===== src/rtl/aes128_package.sv =====
// Shared definitions for the masked AES-128 datapath.
// Contents used by the zero-sharing stream:
//   num_zero_stream_random() - raw random words consumed per lane
//   zero_share_word_t         - one share word at the default share width
//   ZERO_MODE_INDEPENDENT / ZERO_MODE_RING - per-beat sharing mode encodings
package aes128_package;

  localparam int ZERO_SHARE_DEFAULT_WIDTH = 8;

  // Share word at the default width; modules built with another BIT_WIDTH
  // declare a local equivalent of the same shape.
  typedef logic [ZERO_SHARE_DEFAULT_WIDTH-1:0] zero_share_word_t;

  localparam logic ZERO_MODE_INDEPENDENT = 1'b0;
  localparam logic ZERO_MODE_RING        = 1'b1;

  // One raw random word is consumed for every output share, in both modes
  // (independent mode simply ignores the last word).
  function automatic int num_zero_stream_random(input int num_shares);
    return num_shares;
  endfunction

endpackage


===== src/rtl/masked_zero_mix.sv =====
// One lane of zero-sharing: NUM_SHARES raw words in, NUM_SHARES shares out
// whose XOR is always zero. Purely combinational.
// Ports:
//   random_words - word i at [i*BIT_WIDTH +: BIT_WIDTH]
//   mode         - ZERO_MODE_INDEPENDENT or ZERO_MODE_RING
//   shares       - share i at [i*BIT_WIDTH +: BIT_WIDTH]
module masked_zero_mix
  import aes128_package::*;
#(
  parameter int NUM_SHARES = 3,
  parameter int BIT_WIDTH  = 8
) (
  input  logic [NUM_SHARES*BIT_WIDTH-1:0] random_words,
  input  logic                            mode,
  output logic [NUM_SHARES*BIT_WIDTH-1:0] shares
);

  typedef logic [BIT_WIDTH-1:0] share_word_t;

  // XOR of all words except the last: the balancing share in independent mode.
  share_word_t partial_xor;

  always_comb begin
    partial_xor = '0;
    for (int i = 0; i < NUM_SHARES - 1; i++) begin
      partial_xor = partial_xor ^ random_words[i*BIT_WIDTH +: BIT_WIDTH];
    end
  end

  genvar gi;
  generate
    for (gi = 0; gi < NUM_SHARES; gi++) begin : g_share
      localparam int NEXT = (gi + 1) % NUM_SHARES;
      share_word_t word_cur;
      share_word_t word_nxt;
      share_word_t ring_share;
      share_word_t indep_share;

      assign word_cur   = random_words[gi*BIT_WIDTH +: BIT_WIDTH];
      assign word_nxt   = random_words[NEXT*BIT_WIDTH +: BIT_WIDTH];
      // Every word appears in exactly two ring shares, so the XOR cancels.
      assign ring_share = word_cur ^ word_nxt;

      if (gi == NUM_SHARES - 1) begin : g_last
        assign indep_share = partial_xor;
      end else begin : g_pass
        assign indep_share = word_cur;
      end

      assign shares[gi*BIT_WIDTH +: BIT_WIDTH] =
        (mode == ZERO_MODE_RING) ? ring_share : indep_share;
    end
  endgenerate

endmodule


===== src/rtl/masked_zero_stream.sv =====
// Streaming zero-sharing generator: turns raw randomness into NUM_LANES
// independent NUM_SHARES-way sharings of zero, buffered in a DEPTH-entry FIFO.
// Ports:
//   in_clock, in_reset            - clock, synchronous active-high reset
//   in_random, in_mode, in_valid  - input beat (words packed lane-major)
//   in_ready                      - beat accepted when in_valid && in_ready
//   in_flush                      - empties and zeroes the buffer
//   out_random, out_valid         - head entry (zero when empty)
//   out_ready                     - consumer takes the head entry
//   out_count                     - completed output handshakes, wrapping
module masked_zero_stream
  import aes128_package::*;
#(
  parameter int NUM_SHARES  = 3,
  parameter int BIT_WIDTH   = 8,
  parameter int NUM_LANES   = 2,
  parameter int DEPTH       = 2,
  parameter int COUNT_WIDTH = 16
) (
  input  logic                                  in_clock,
  input  logic                                  in_reset,
  input  logic [NUM_LANES*NUM_SHARES*BIT_WIDTH-1:0] in_random,
  input  logic                                  in_mode,
  input  logic                                  in_valid,
  output logic                                  in_ready,
  input  logic                                  in_flush,
  output logic [NUM_LANES*NUM_SHARES*BIT_WIDTH-1:0] out_random,
  output logic                                  out_valid,
  input  logic                                  out_ready,
  output logic [COUNT_WIDTH-1:0]                out_count
);

  localparam int LANE_W = num_zero_stream_random(NUM_SHARES) * BIT_WIDTH;
  localparam int BEAT_W = NUM_LANES * LANE_W;
  localparam int PTR_W  = (DEPTH > 1) ? $clog2(DEPTH) : 1;
  localparam int OCC_W  = $clog2(DEPTH + 1);

  localparam logic [PTR_W-1:0]       LAST_PTR  = PTR_W'(DEPTH - 1);
  localparam logic [PTR_W-1:0]       PTR_ONE   = PTR_W'(1);
  localparam logic [OCC_W-1:0]       FULL_OCC  = OCC_W'(DEPTH);
  localparam logic [OCC_W-1:0]       OCC_ONE   = OCC_W'(1);
  localparam logic [COUNT_WIDTH-1:0] COUNT_ONE = COUNT_WIDTH'(1);

  genvar gi;

  generate
    if (NUM_SHARES < 2 || NUM_SHARES > 8) begin : g_bad_shares
      $error("masked_zero_stream: NUM_SHARES must be in 2..8");
    end
    if (DEPTH < 1 || DEPTH > 8) begin : g_bad_depth
      $error("masked_zero_stream: DEPTH must be in 1..8");
    end
  endgenerate

  // Beats are shared on the way in, so the buffer only ever holds sharings
  // of zero and the mode needs no storage of its own.
  logic [BEAT_W-1:0] shared_beat;

  generate
    for (gi = 0; gi < NUM_LANES; gi++) begin : g_lane
      masked_zero_mix #(
        .NUM_SHARES (NUM_SHARES),
        .BIT_WIDTH  (BIT_WIDTH)
      ) u_mix (
        .random_words (in_random[gi*LANE_W +: LANE_W]),
        .mode         (in_mode),
        .shares       (shared_beat[gi*LANE_W +: LANE_W])
      );
    end
  endgenerate

  logic [BEAT_W-1:0]      entry_reg [DEPTH];
  logic [PTR_W-1:0]       rd_ptr_reg, rd_ptr_next;
  logic [PTR_W-1:0]       wr_ptr_reg, wr_ptr_next;
  logic [OCC_W-1:0]       occ_reg, occ_next;
  logic [COUNT_WIDTH-1:0] count_reg;
  logic                   full;
  logic                   push;
  logic                   pop;

  assign full      = (occ_reg == FULL_OCC);
  // A full buffer still accepts when the head leaves in the same cycle.
  assign in_ready  = !in_flush && (!full || out_ready);
  assign out_valid = (occ_reg != '0);
  assign push      = in_valid && in_ready;
  assign pop       = out_valid && out_ready;
  assign out_random = out_valid ? entry_reg[rd_ptr_reg] : '0;
  assign out_count = count_reg;

  always_comb begin
    rd_ptr_next = rd_ptr_reg;
    wr_ptr_next = wr_ptr_reg;
    occ_next    = occ_reg;
    if (pop) begin
      rd_ptr_next = (rd_ptr_reg == LAST_PTR) ? '0 : rd_ptr_reg + PTR_ONE;
    end
    if (push) begin
      wr_ptr_next = (wr_ptr_reg == LAST_PTR) ? '0 : wr_ptr_reg + PTR_ONE;
    end
    case ({push, pop})
      2'b10:   occ_next = occ_reg + OCC_ONE;
      2'b01:   occ_next = occ_reg - OCC_ONE;
      default: occ_next = occ_reg;
    endcase
  end

  always_ff @(posedge in_clock) begin
    if (in_reset) begin
      rd_ptr_reg <= '0;
      wr_ptr_reg <= '0;
      occ_reg    <= '0;
      count_reg  <= '0;
    end else if (in_flush) begin
      // A pop coinciding with a flush is discarded and not counted.
      rd_ptr_reg <= '0;
      wr_ptr_reg <= '0;
      occ_reg    <= '0;
    end else begin
      rd_ptr_reg <= rd_ptr_next;
      wr_ptr_reg <= wr_ptr_next;
      occ_reg    <= occ_next;
      if (pop) begin
        count_reg <= count_reg + COUNT_ONE;
      end
    end
  end

  // Popped entries are scrubbed so no consumed randomness lingers. When full,
  // push and pop hit the same slot and the incoming beat must win.
  always_ff @(posedge in_clock) begin
    for (int e = 0; e < DEPTH; e++) begin
      if (in_reset || in_flush) begin
        entry_reg[e] <= '0;
      end else if (push && (wr_ptr_reg == PTR_W'(e))) begin
        entry_reg[e] <= shared_beat;
      end else if (pop && (rd_ptr_reg == PTR_W'(e))) begin
        entry_reg[e] <= '0;
      end
    end
  end

endmodule


===== config.mk =====
export PLATFORM = ihp-sg13g2
export DESIGN_NAME = masked_zero_stream
export DESIGN_NICKNAME = d
export VERILOG_FILES = /design/src/rtl/aes128_package.sv /design/src/rtl/masked_zero_mix.sv /design/src/rtl/masked_zero_stream.sv
export SDC_FILE = /design/constraint.sdc
export NUM_CORES = 1
export LEC_CHECK = 0
export ABC_AREA = 1
export BUFFER_PORTS_ARGS = -buffer_cell sg13g2_buf_2
export CAP_MARGIN = 25
export CORE_MARGIN = 22
export CORE_UTILIZATION = 61
export CTS_CLUSTER_DIAMETER = 150
export DETAILED_ROUTE_END_ITERATION = 8
export PLACE_DENSITY = 0.95
export RECOVER_POWER = 50
export SKIP_LAST_GASP = 1
export SYNTH_ARGS = -nofsm -noshare
export SYNTH_HDL_FRONTEND = slang
export SYNTH_SLANG_ARGS = --single-unit

===== constraint.sdc =====
create_clock -name in_clock -period 3.5 [get_ports in_clock]
set_input_delay 0.175 -clock in_clock [delete_from_list [all_inputs] [get_ports in_clock]]
set_output_delay 0.175 -clock in_clock [all_outputs]
set_load 0.005 [all_outputs]

==> results.yml, run 1 <==
clock_network:
  cts_hold_buf: 2
  htreeDepth: 5
  cts_root_buf: "buf_4"
  clkTransAtPathRegs_ns: 0.04
  cts_sinks: 117
  cts.path.max_buffers: 3
  numCtsBuffers: 49
  tritoncts: "done"
  cts_resized: 0
  insertion_delay_ns: 0.43
  cts_setup_buffers: 0
sta:
  rsz0062_at_grt: "no"
  drv_fanout: 1
  max_freq_mhz: 494
  finalCritPeriodShare_pct: 57.9
  hold_viol: 0
  setup_viol: 0
  slew_viol_final: 0
  fin_skew_ns: 0.0105
  max_slew_margin_pct: 87.9
  tns_ns: 0
  fin_crit_ns: 2.03
  tightestPinTransition_ns: 0.303
route:
  wirelength_microns: 28600
  routedWlPerCell_microns: 26.5
  drc: 0
  ant_nets: 0
  firstDrtPassIters: 5
  drtIter0Drc: 461
  viasPerCell: 5.90
  vias: 6385
worst_setup_path:
  crit_fanout: 8
  path_class: "reg -> out"
  worst_setup_path_start_kind: "flop"
  end_kind: "output port"
  required_ns: 3.32
  cp_data_arrival_time_ns: 1.85
synth:
  synth_area_leader_cell: "dfrbpq_1"
  yosys-top-cells-area: "dfrbpq_1, o21ai_1, nand2_1, inv_1, a221oi_1"
  yosysMostFrequentCell: "nand2_1"
  synth.top_cell.area_share_pct: 50.8
  yosys_warnings: 1
  synth_common_cells: "nand2_1, inv_1, dfrbpq_1"
  ys_types: 26
  ys_seq_area_share_pct: 50.8
  ys_ff_latch: 117
  syn_area_sq_um: 11300
  avgSynthCellArea_sq_um: 14.7
  syn_inst: 769
  synth_flop_cell: "dfrbpq_1"
die:
  start_util_pct: 62.8
  fp.dieH_microns: 180
  rows: 35
  die_w_microns: 180
  die_area_sq_um: 32400
  ios: 120
  core_sq_um: 18000
  taps: 0
power_and_ir_drop:
  p_leak_nw: 340
  vdd_ir_drop_max_mv: 3.63
  pwr_density_cell_nw_per_um2: 222
finish:
  layout-drive-gt1-share_pct: 13.8
  largest_reg_flops: 96
  synthToLayoutAreaGrowth_pct: 25.7
  antenna_cells: 0
  fin_nets: 1127
  stdcell_area_sq_um: 14200
global_routing:
  grt_pass1_vias: 6095
  gr-total-overflow: 0
  grt_max_degree: 17
  antenna_found_initial: 0
  gr-usage-all-layers_pct: 11.9
  top_usage_layer: "Metal2"
  grt_pass1_wl_microns: 42800
  use_metal4_pct: 1.30
  metal2_usage_pct: 31.2
  use_metal3_pct: 16.9
placed_design:
  port_buffers: 119
  place_hpwl_microns: 19300
  gp_congestion: 0.520
  placed_cell_area_sq_um: 13300
hold_path:
  hp-class: "in -> reg"
status:
  violations: "max-fanout violations"
  status: "complete, but fails checks"
job:
  maxCapViolations: 0
-- through the flow --
step	util, %	power, mW	hold WS, ns	setup slack [ns]	instances
after floorplan	-	1.96	0.277	2.22	885
after global routing	78.9	3.23	0.00356	1.37	1082
after detailed placement	73.9	2.02	0.291	1.75	1019
after global placement	73.9	2.01	0.286	1.87	1019
final	78.9	3.15	0.0258	1.47	1082
after CTS	79.2	3.13	0.0124	1.51	1081
-- final cells by class --
cell class                      instances  area [sq um]
Sequential cell                       117          5730
Clock inverter                         11          59.9
Timing Repair Buffer                  187          1560
Tie cell                              117           849
Clock buffer                           49           856
Multi-Input combinational cell        466          4390
Fill cell                             664          3790
Inverter                              135           735
-- report_power, final --
part	total [mW]	switching [mW]	internal [mW]
combinational	0.181	0.121	0.0597
sequential	1.84	0.00674	1.83
clock	1.13	0.444	0.687
-- metal layers --
layer / up-vias / wire length [microns] / part of all wire [%]
Metal5: - / 120 / 0.42
Metal4: 14 / 2690 / 9.4
Metal3: 455 / 11500 / 40
Metal2: 2858 / 14300 / 50
Metal1: 3058 / - / -
-- cell usage in the layout, fill, tap and decap left out, types with 20 or more instances in the layout --
cell	netlist	final
xnor2_1	33	33
a221oi_1	48	48
inv_1	134	146
tiehi	1	117
nand2_1	137	137
dfrbpq_1	117	117
nor2_1	70	71
nor3_1	18	20
buf_2	6	98
buf_1	43	86
o21ai_1	115	115
buf_4	0	33
-- cell families (layout without fill, tap and decap cells) --
group                  Yosys count  count (layout)  synth area share (%)
XOR/XNOR                        49              49                  6.30
AO/OA/AOI/OAI                  171             171                  16.1
flip-flops                     117             117                  50.8
other                            1             117                0.0643
buffers and inverters          185             382                  9.99
AND/OR/NAND/NOR                246             246                  16.8
-- worst paths after layout --
| kind | startpoint | endpoint | slack (ns) | depth (start not counted) |
|---|---|---|---|---|
| max | occ_reg[1]$_SDFFE_PP0P_ | out_random[11] | 1.47 | 7 |
| min | in_random[8] | entry_reg[0][8]$_SDFFCE_PP0P_ | 0.03 | 4 |
| max reg2reg | occ_reg[0]$_SDFFE_PP0P_ | out_count[15]$_SDFFE_PP0P_ | 1.62 | 10 |
| min reg2reg | entry_reg[0][8]$_SDFFCE_PP0P_ | entry_reg[0][8]$_SDFFCE_PP0P_ | 0.30 | 2 |
-- critical path, stage by stage, from the launching register on --
cell and delay [ns]:
dfrbpq_1 0.20, inv_1 0.05, buf_1 0.16, buf_1 0.20, buf_1 0.18, buf_1 0.19
a221oi_1 0.30, buf_2 0.16
Note: power is estimated with default switching activity, not from simulation.
==> run 2: changes to the inputs <==
CORE_UTILIZATION = 57   (was 61)
PLACE_DENSITY = 0.92   (was 0.95)
clock period = 1.95 ns   (was 3.5 ns; I/O delays follow)
==> results.yml, run 2 (synthesized netlist as in run 1, its figures left out) <==
global_routing:
  antenna_found_initial: 0
  grt_pass1_wl_microns: 41200
  gr-total-overflow: 0
  grt_max_degree: 17
  gr-usage-all-layers_pct: 10.6
  grt_pass1_vias: 6115
placed_design:
  place_hpwl_microns: 19200
  gp_congestion: 0.533
  placed_cell_area_sq_um: 13400
  dp_slack_ns: 0.345
  port_buffers: 119
sta:
  hold_viol: 0
  finalCritPeriodShare_pct: 86.6
  fin_ws_ns: 0.262
  tns_ns: 0
  rsz0062_at_grt: "no"
  tightestPinTransition_ns: 0.324
  fin_crit_ns: 1.69
  slew_viol_final: 0
  max_freq_mhz: 592
  fin_skew_ns: 0.00712
  setup_viol: 0
  drv_fanout: 1
  max_slew_margin_pct: 87.1
die:
  die_w_microns: 185
  core_sq_um: 19600
  start_util_pct: 57.6
  die_area_sq_um: 34100
  fp.dieH_microns: 185
  rows: 37
  taps: 0
  ios: 120
worst_setup_path:
  cp_slowest_cell: "nor2_1"
  crit_fanout: 8
  cp_cell_sequence: "inv_2, nor3_1, nor2_1, and2_1, nand2_1, nor2_1, buf_2, buf_2, nand2_1, o21ai_1"
  cp_data_arrival_time_ns: 1.90
  path_class: "reg -> reg"
  critPathMaxStageDelay_ns: 0.24
  required_ns: 2.16
  end_kind: "flop"
  worst_setup_path_start_kind: "flop"
  r2r_slack_ns: 0.26
clock_network:
  htreeDepth: 5
  cts_setup_buffers: 0
  tritoncts: "done"
  cts_root_buf: "buf_8"
  cts_sinks: 117
  cts.path.max_buffers: 3
  clkTransAtPathRegs_ns: 0.02
  numCtsBuffers: 49
  insertion_delay_ns: 0.36
power_and_ir_drop:
  p_leak_nw: 399
  pwr_density_cell_nw_per_um2: 470
  vdd_ir_drop_max_mv: 7.57
  p_total_mw: 7.03
route:
  viasPerCell: 5.59
  routedWlPerCell_microns: 24.1
  vias: 6114
  drtIter0Drc: 388
  wirelength_microns: 26300
  drc: 0
  firstDrtPassIters: 4
  ant_nets: 0
finish:
  final_core_util_pct: 76.3
  layout_commonest_cell: "inv_1"
  antenna_cells: 0
  final_cell_mix: "inv_1, nand2_1, dfrbpq_1, tiehi, o21ai_1"
  largest_reg_flops: 96
  multi_input_area_sq_um: 4410
  fin_nets: 1139
  fillers: 819
  synthToLayoutAreaGrowth_pct: 32.5
  stdcell_area_sq_um: 15000
  ff_latch_area_sq_um: 5730
  layout-drive-gt1-share_pct: 13.3
hold_path:
  hp-class: "in -> reg"
job:
  maxCapViolations: 0
status:
  violations: "max-fanout violations"
  status: "complete, but fails checks"
-- run 2: cell types whose count changed in the layout (fill, tap and decap cells not counted), moves of 2 or more --
cell and delta:
buf_16 +16, buf_4 -31, buf_1 +18, buf_2 -10, dlygate4sd3_1 +2, buf_8 +17
-- run 2: repair_timing --
action | CTS | global route
hold endpoints to repair | 7 | 0
gates resized for setup | 0 | 0
hold buffers | 5 | 0
-- run 2: path summary, 6_finish.rpt --
| check | startpoint | to | cells past startpoint |
|---|---|---|---|
| max | occ_reg[1]$_SDFFE_PP0P_ | entry_reg[1][17]$_SDFFCE_PP0P_ | 10 |
| min | in_random[31] | entry_reg[1][47]$_SDFFCE_PP0P_ | 4 |
| max reg2reg | occ_reg[1]$_SDFFE_PP0P_ | entry_reg[1][17]$_SDFFCE_PP0P_ | 10 |
| min reg2reg | entry_reg[0][40]$_SDFFCE_PP0P_ | entry_reg[0][40]$_SDFFCE_PP0P_ | 2 |
-- run 2: critical path, delay by kind of cell, from the launching register on --
kind,cells,cell delay [ns]
flops,1,0.18
compound gates,1,0.09
buf+inv,3,0.43
simple gates,6,0.83
-- run 2: per-layer routing --
metal | up-vias | track usage, % | wire, microns
Metal5 | - | 0 | 27
Metal4 | 6 | 0.854 | 1770
Metal3 | 277 | 14.8 | 10400
Metal2 | 2744 | 28.7 | 14100
Metal1 | 3087 | - | -
-- run 2: final cells by class --
type | instances | share of cell area, %
sequential | 117 | 38.3
multi-input combinational | 466 | 29.5
timing repair buffer | 199 | 11.1
clock buffer | 49 | 10.1
tie | 117 | 5.68
inverter | 135 | 4.93
clock inverter | 11 | 0.400
-- run 2: stage by stage --
step | cells | hold slack (ns)
after floorplan | 885 | 0.224
after global placement | 1027 | 0.287
after detailed placement | 1029 | 0.290
after CTS | 1094 | 0.000973
after global routing | 1094 | 0.00839
final | 1094 | 0.00674
-- run 2: power by group --
group / switching, mW / total, mW / internal (mW)
combinational: 0.211 / 0.325 / 0.114
clock: 0.954 / 3.40 / 2.44
sequential: 0.0110 / 3.31 / 3.29
total: 1.18 / 7.03 / 5.85
==> run 3: changes to the inputs <==
CORE_ASPECT_RATIO = 1.2   (was unset)
==> results.yml, run 3 (synthesized netlist as in run 1, its figures left out) <==
sta:
  hold_viol: 0
  tightestPinTransition_ns: 0.246
  max_freq_mhz: 597
  drv_fanout: 1
  fin_skew_ns: 0.00929
  fin_crit_ns: 1.68
  rsz0062_at_grt: "no"
  tns_ns: 0
  setup_viol: 0
  max_slew_margin_pct: 90.2
  slew_viol_final: 0
  finalCritPeriodShare_pct: 86.0
worst_setup_path:
  critical_path.top_delay_family: "buffers and inverters"
  cp_data_arrival_time_ns: 1.58
  path_class: "reg -> out"
  required_ns: 1.85
  cp_slowest_cell: "dfrbpq_1"
  crit_fanout: 8
  worst_setup_path_start_kind: "flop"
  end_kind: "output port"
  cp_cell_sequence: "buf_1, buf_1, buf_1, nor2_1, a221oi_1, buf_2"
  worst-path-buf-inv: 4
  critPathMaxStageDelay_ns: 0.28
  cp_common_cell: "buf_1"
power_and_ir_drop:
  p_total_mw: 7.04
  pwr_density_cell_nw_per_um2: 472
  p_leak_nw: 396
  vdd_ir_drop_max_mv: 14.4
die:
  core_sq_um: 19400
  ios: 120
  taps: 0
  start_util_pct: 58.2
  fp.dieH_microns: 198
  rows: 40
  die_area_sq_um: 34200
  die_w_microns: 172
route:
  vias: 6366
  drtIter0Drc: 617
  routedWlPerCell_microns: 25.8
  drc: 0
  firstDrtPassIters: 5
  wl_metal3_microns: 10700
  wirelength_microns: 28100
  wl_metal2_microns: 14700
  wl_metal4_microns: 2680
  viasPerCell: 5.85
  ant_nets: 0
finish:
  layout_commonest_cell: "inv_1"
  largest_reg_flops: 96
  ff_latch_area_sq_um: 5730
  antenna_cells: 0
  stdcell_area_sq_um: 14900
  final_cell_mix: "inv_1, nand2_1, dfrbpq_1, tiehi, o21ai_1"
  fin_nets: 1134
  synthToLayoutAreaGrowth_pct: 32.1
  multi_input_area_sq_um: 4410
  fillers: 770
  layout-drive-gt1-share_pct: 13.4
global_routing:
  gr-total-overflow: 0
  grt_max_degree: 17
  antenna_found_initial: 0
  gr-usage-all-layers_pct: 11.3
  grt_pass1_wl_microns: 43300
  grt_pass1_vias: 6236
clock_network:
  clkTransAtPathRegs_ns: 0.02
  cts_root_buf: "buf_8"
  insertion_delay_ns: 0.37
  numCtsBuffers: 49
  cts_sinks: 117
  tritoncts: "done"
  htreeDepth: 5
  cts.path.max_buffers: 3
  cts_setup_buffers: 0
placed_design:
  place_hpwl_microns: 19300
  gp_congestion: 0.525
  placed_cell_area_sq_um: 13300
  port_buffers: 119
job:
  maxCapViolations: 0
status:
  violations: "max-fanout violations"
  status: "complete, but fails checks"
hold_path:
  hp-class: "in -> reg"
==> run 3: cell types whose count changed in the layout (fill, tap and decap cells not counted), sizes merged <==
cell,before,now
buf,243,238
==> run 3: worst min-delay path: stages <==
cell and delay (ns):
buf_2 0.08, xnor2_1 0.08, nand2_1 0.05, o21ai_1 0.04
==> run 3: layer usage <==
| metal | GRT usage, % | share of wire, % | vias to the layer above |
|---|---|---|---|
| Metal5 | 0 | 0.089 | - |
| Metal4 | 1.43 | 9.5 | 6 |
| Metal3 | 15.1 | 38 | 430 |
| Metal2 | 30.4 | 52 | 2854 |
| Metal1 | - | - | 3076 |
==> run 3: what timing repair did <==
action | CTS | global route
hold buffers | 4 | 1
resized for setup | 0 | 0
endpoints found under the hold margin | 3 | 1
==> run 3: worst paths after layout <==
| kind | cells past startpoint | from | slack [ns] | end |
|---|---|---|---|---|
| worst min-delay path | 4 | in_random[39] | 0.03 | entry_reg[1][39]$_SDFFCE_PP0P_ |
| worst max-delay path | 6 | flop | 0.27 | out_random[43] |
| worst max register to register | 10 | occ_reg[0]$_SDFFE_PP0P_ | 0.30 | out_count[15]$_SDFFE_PP0P_ |
| worst min register to register | 2 | entry_reg[0][39]$_SDFFCE_PP0P_ | 0.30 | entry_reg[0][39]$_SDFFCE_PP0P_ |
==> run 3: cell type report <==
type                            count  area share, %
Sequential cell                   117           38.5
Clock buffer                       49           10.1
Tie cell                          117           5.70
Timing Repair Buffer              194           10.9
Clock inverter                     11          0.402
Multi-Input combinational cell    466           29.6
Inverter                          135           4.93
==> run 3: stage by stage <==
stage                     setup slack, ns  hold slack, ns  utilization [%]  cells
final                               0.274          0.0260             76.9   1089
after global routing                0.131          0.0103             76.9   1089
after CTS                           0.263         0.00415             77.2   1088
after detailed placement            0.409           0.289             68.8   1024
after global placement              0.542           0.287             68.8   1024
after floorplan                     0.671           0.224                -    885
==> run 3: power by group <==
group | total [mW] | switching (mW) | internal (mW)
Sequential | 3.31 | 0.0114 | 3.29
Clock | 3.40 | 0.958 | 2.44
Combinational | 0.331 | 0.219 | 0.111
Total | 7.04 | 1.19 | 5.85
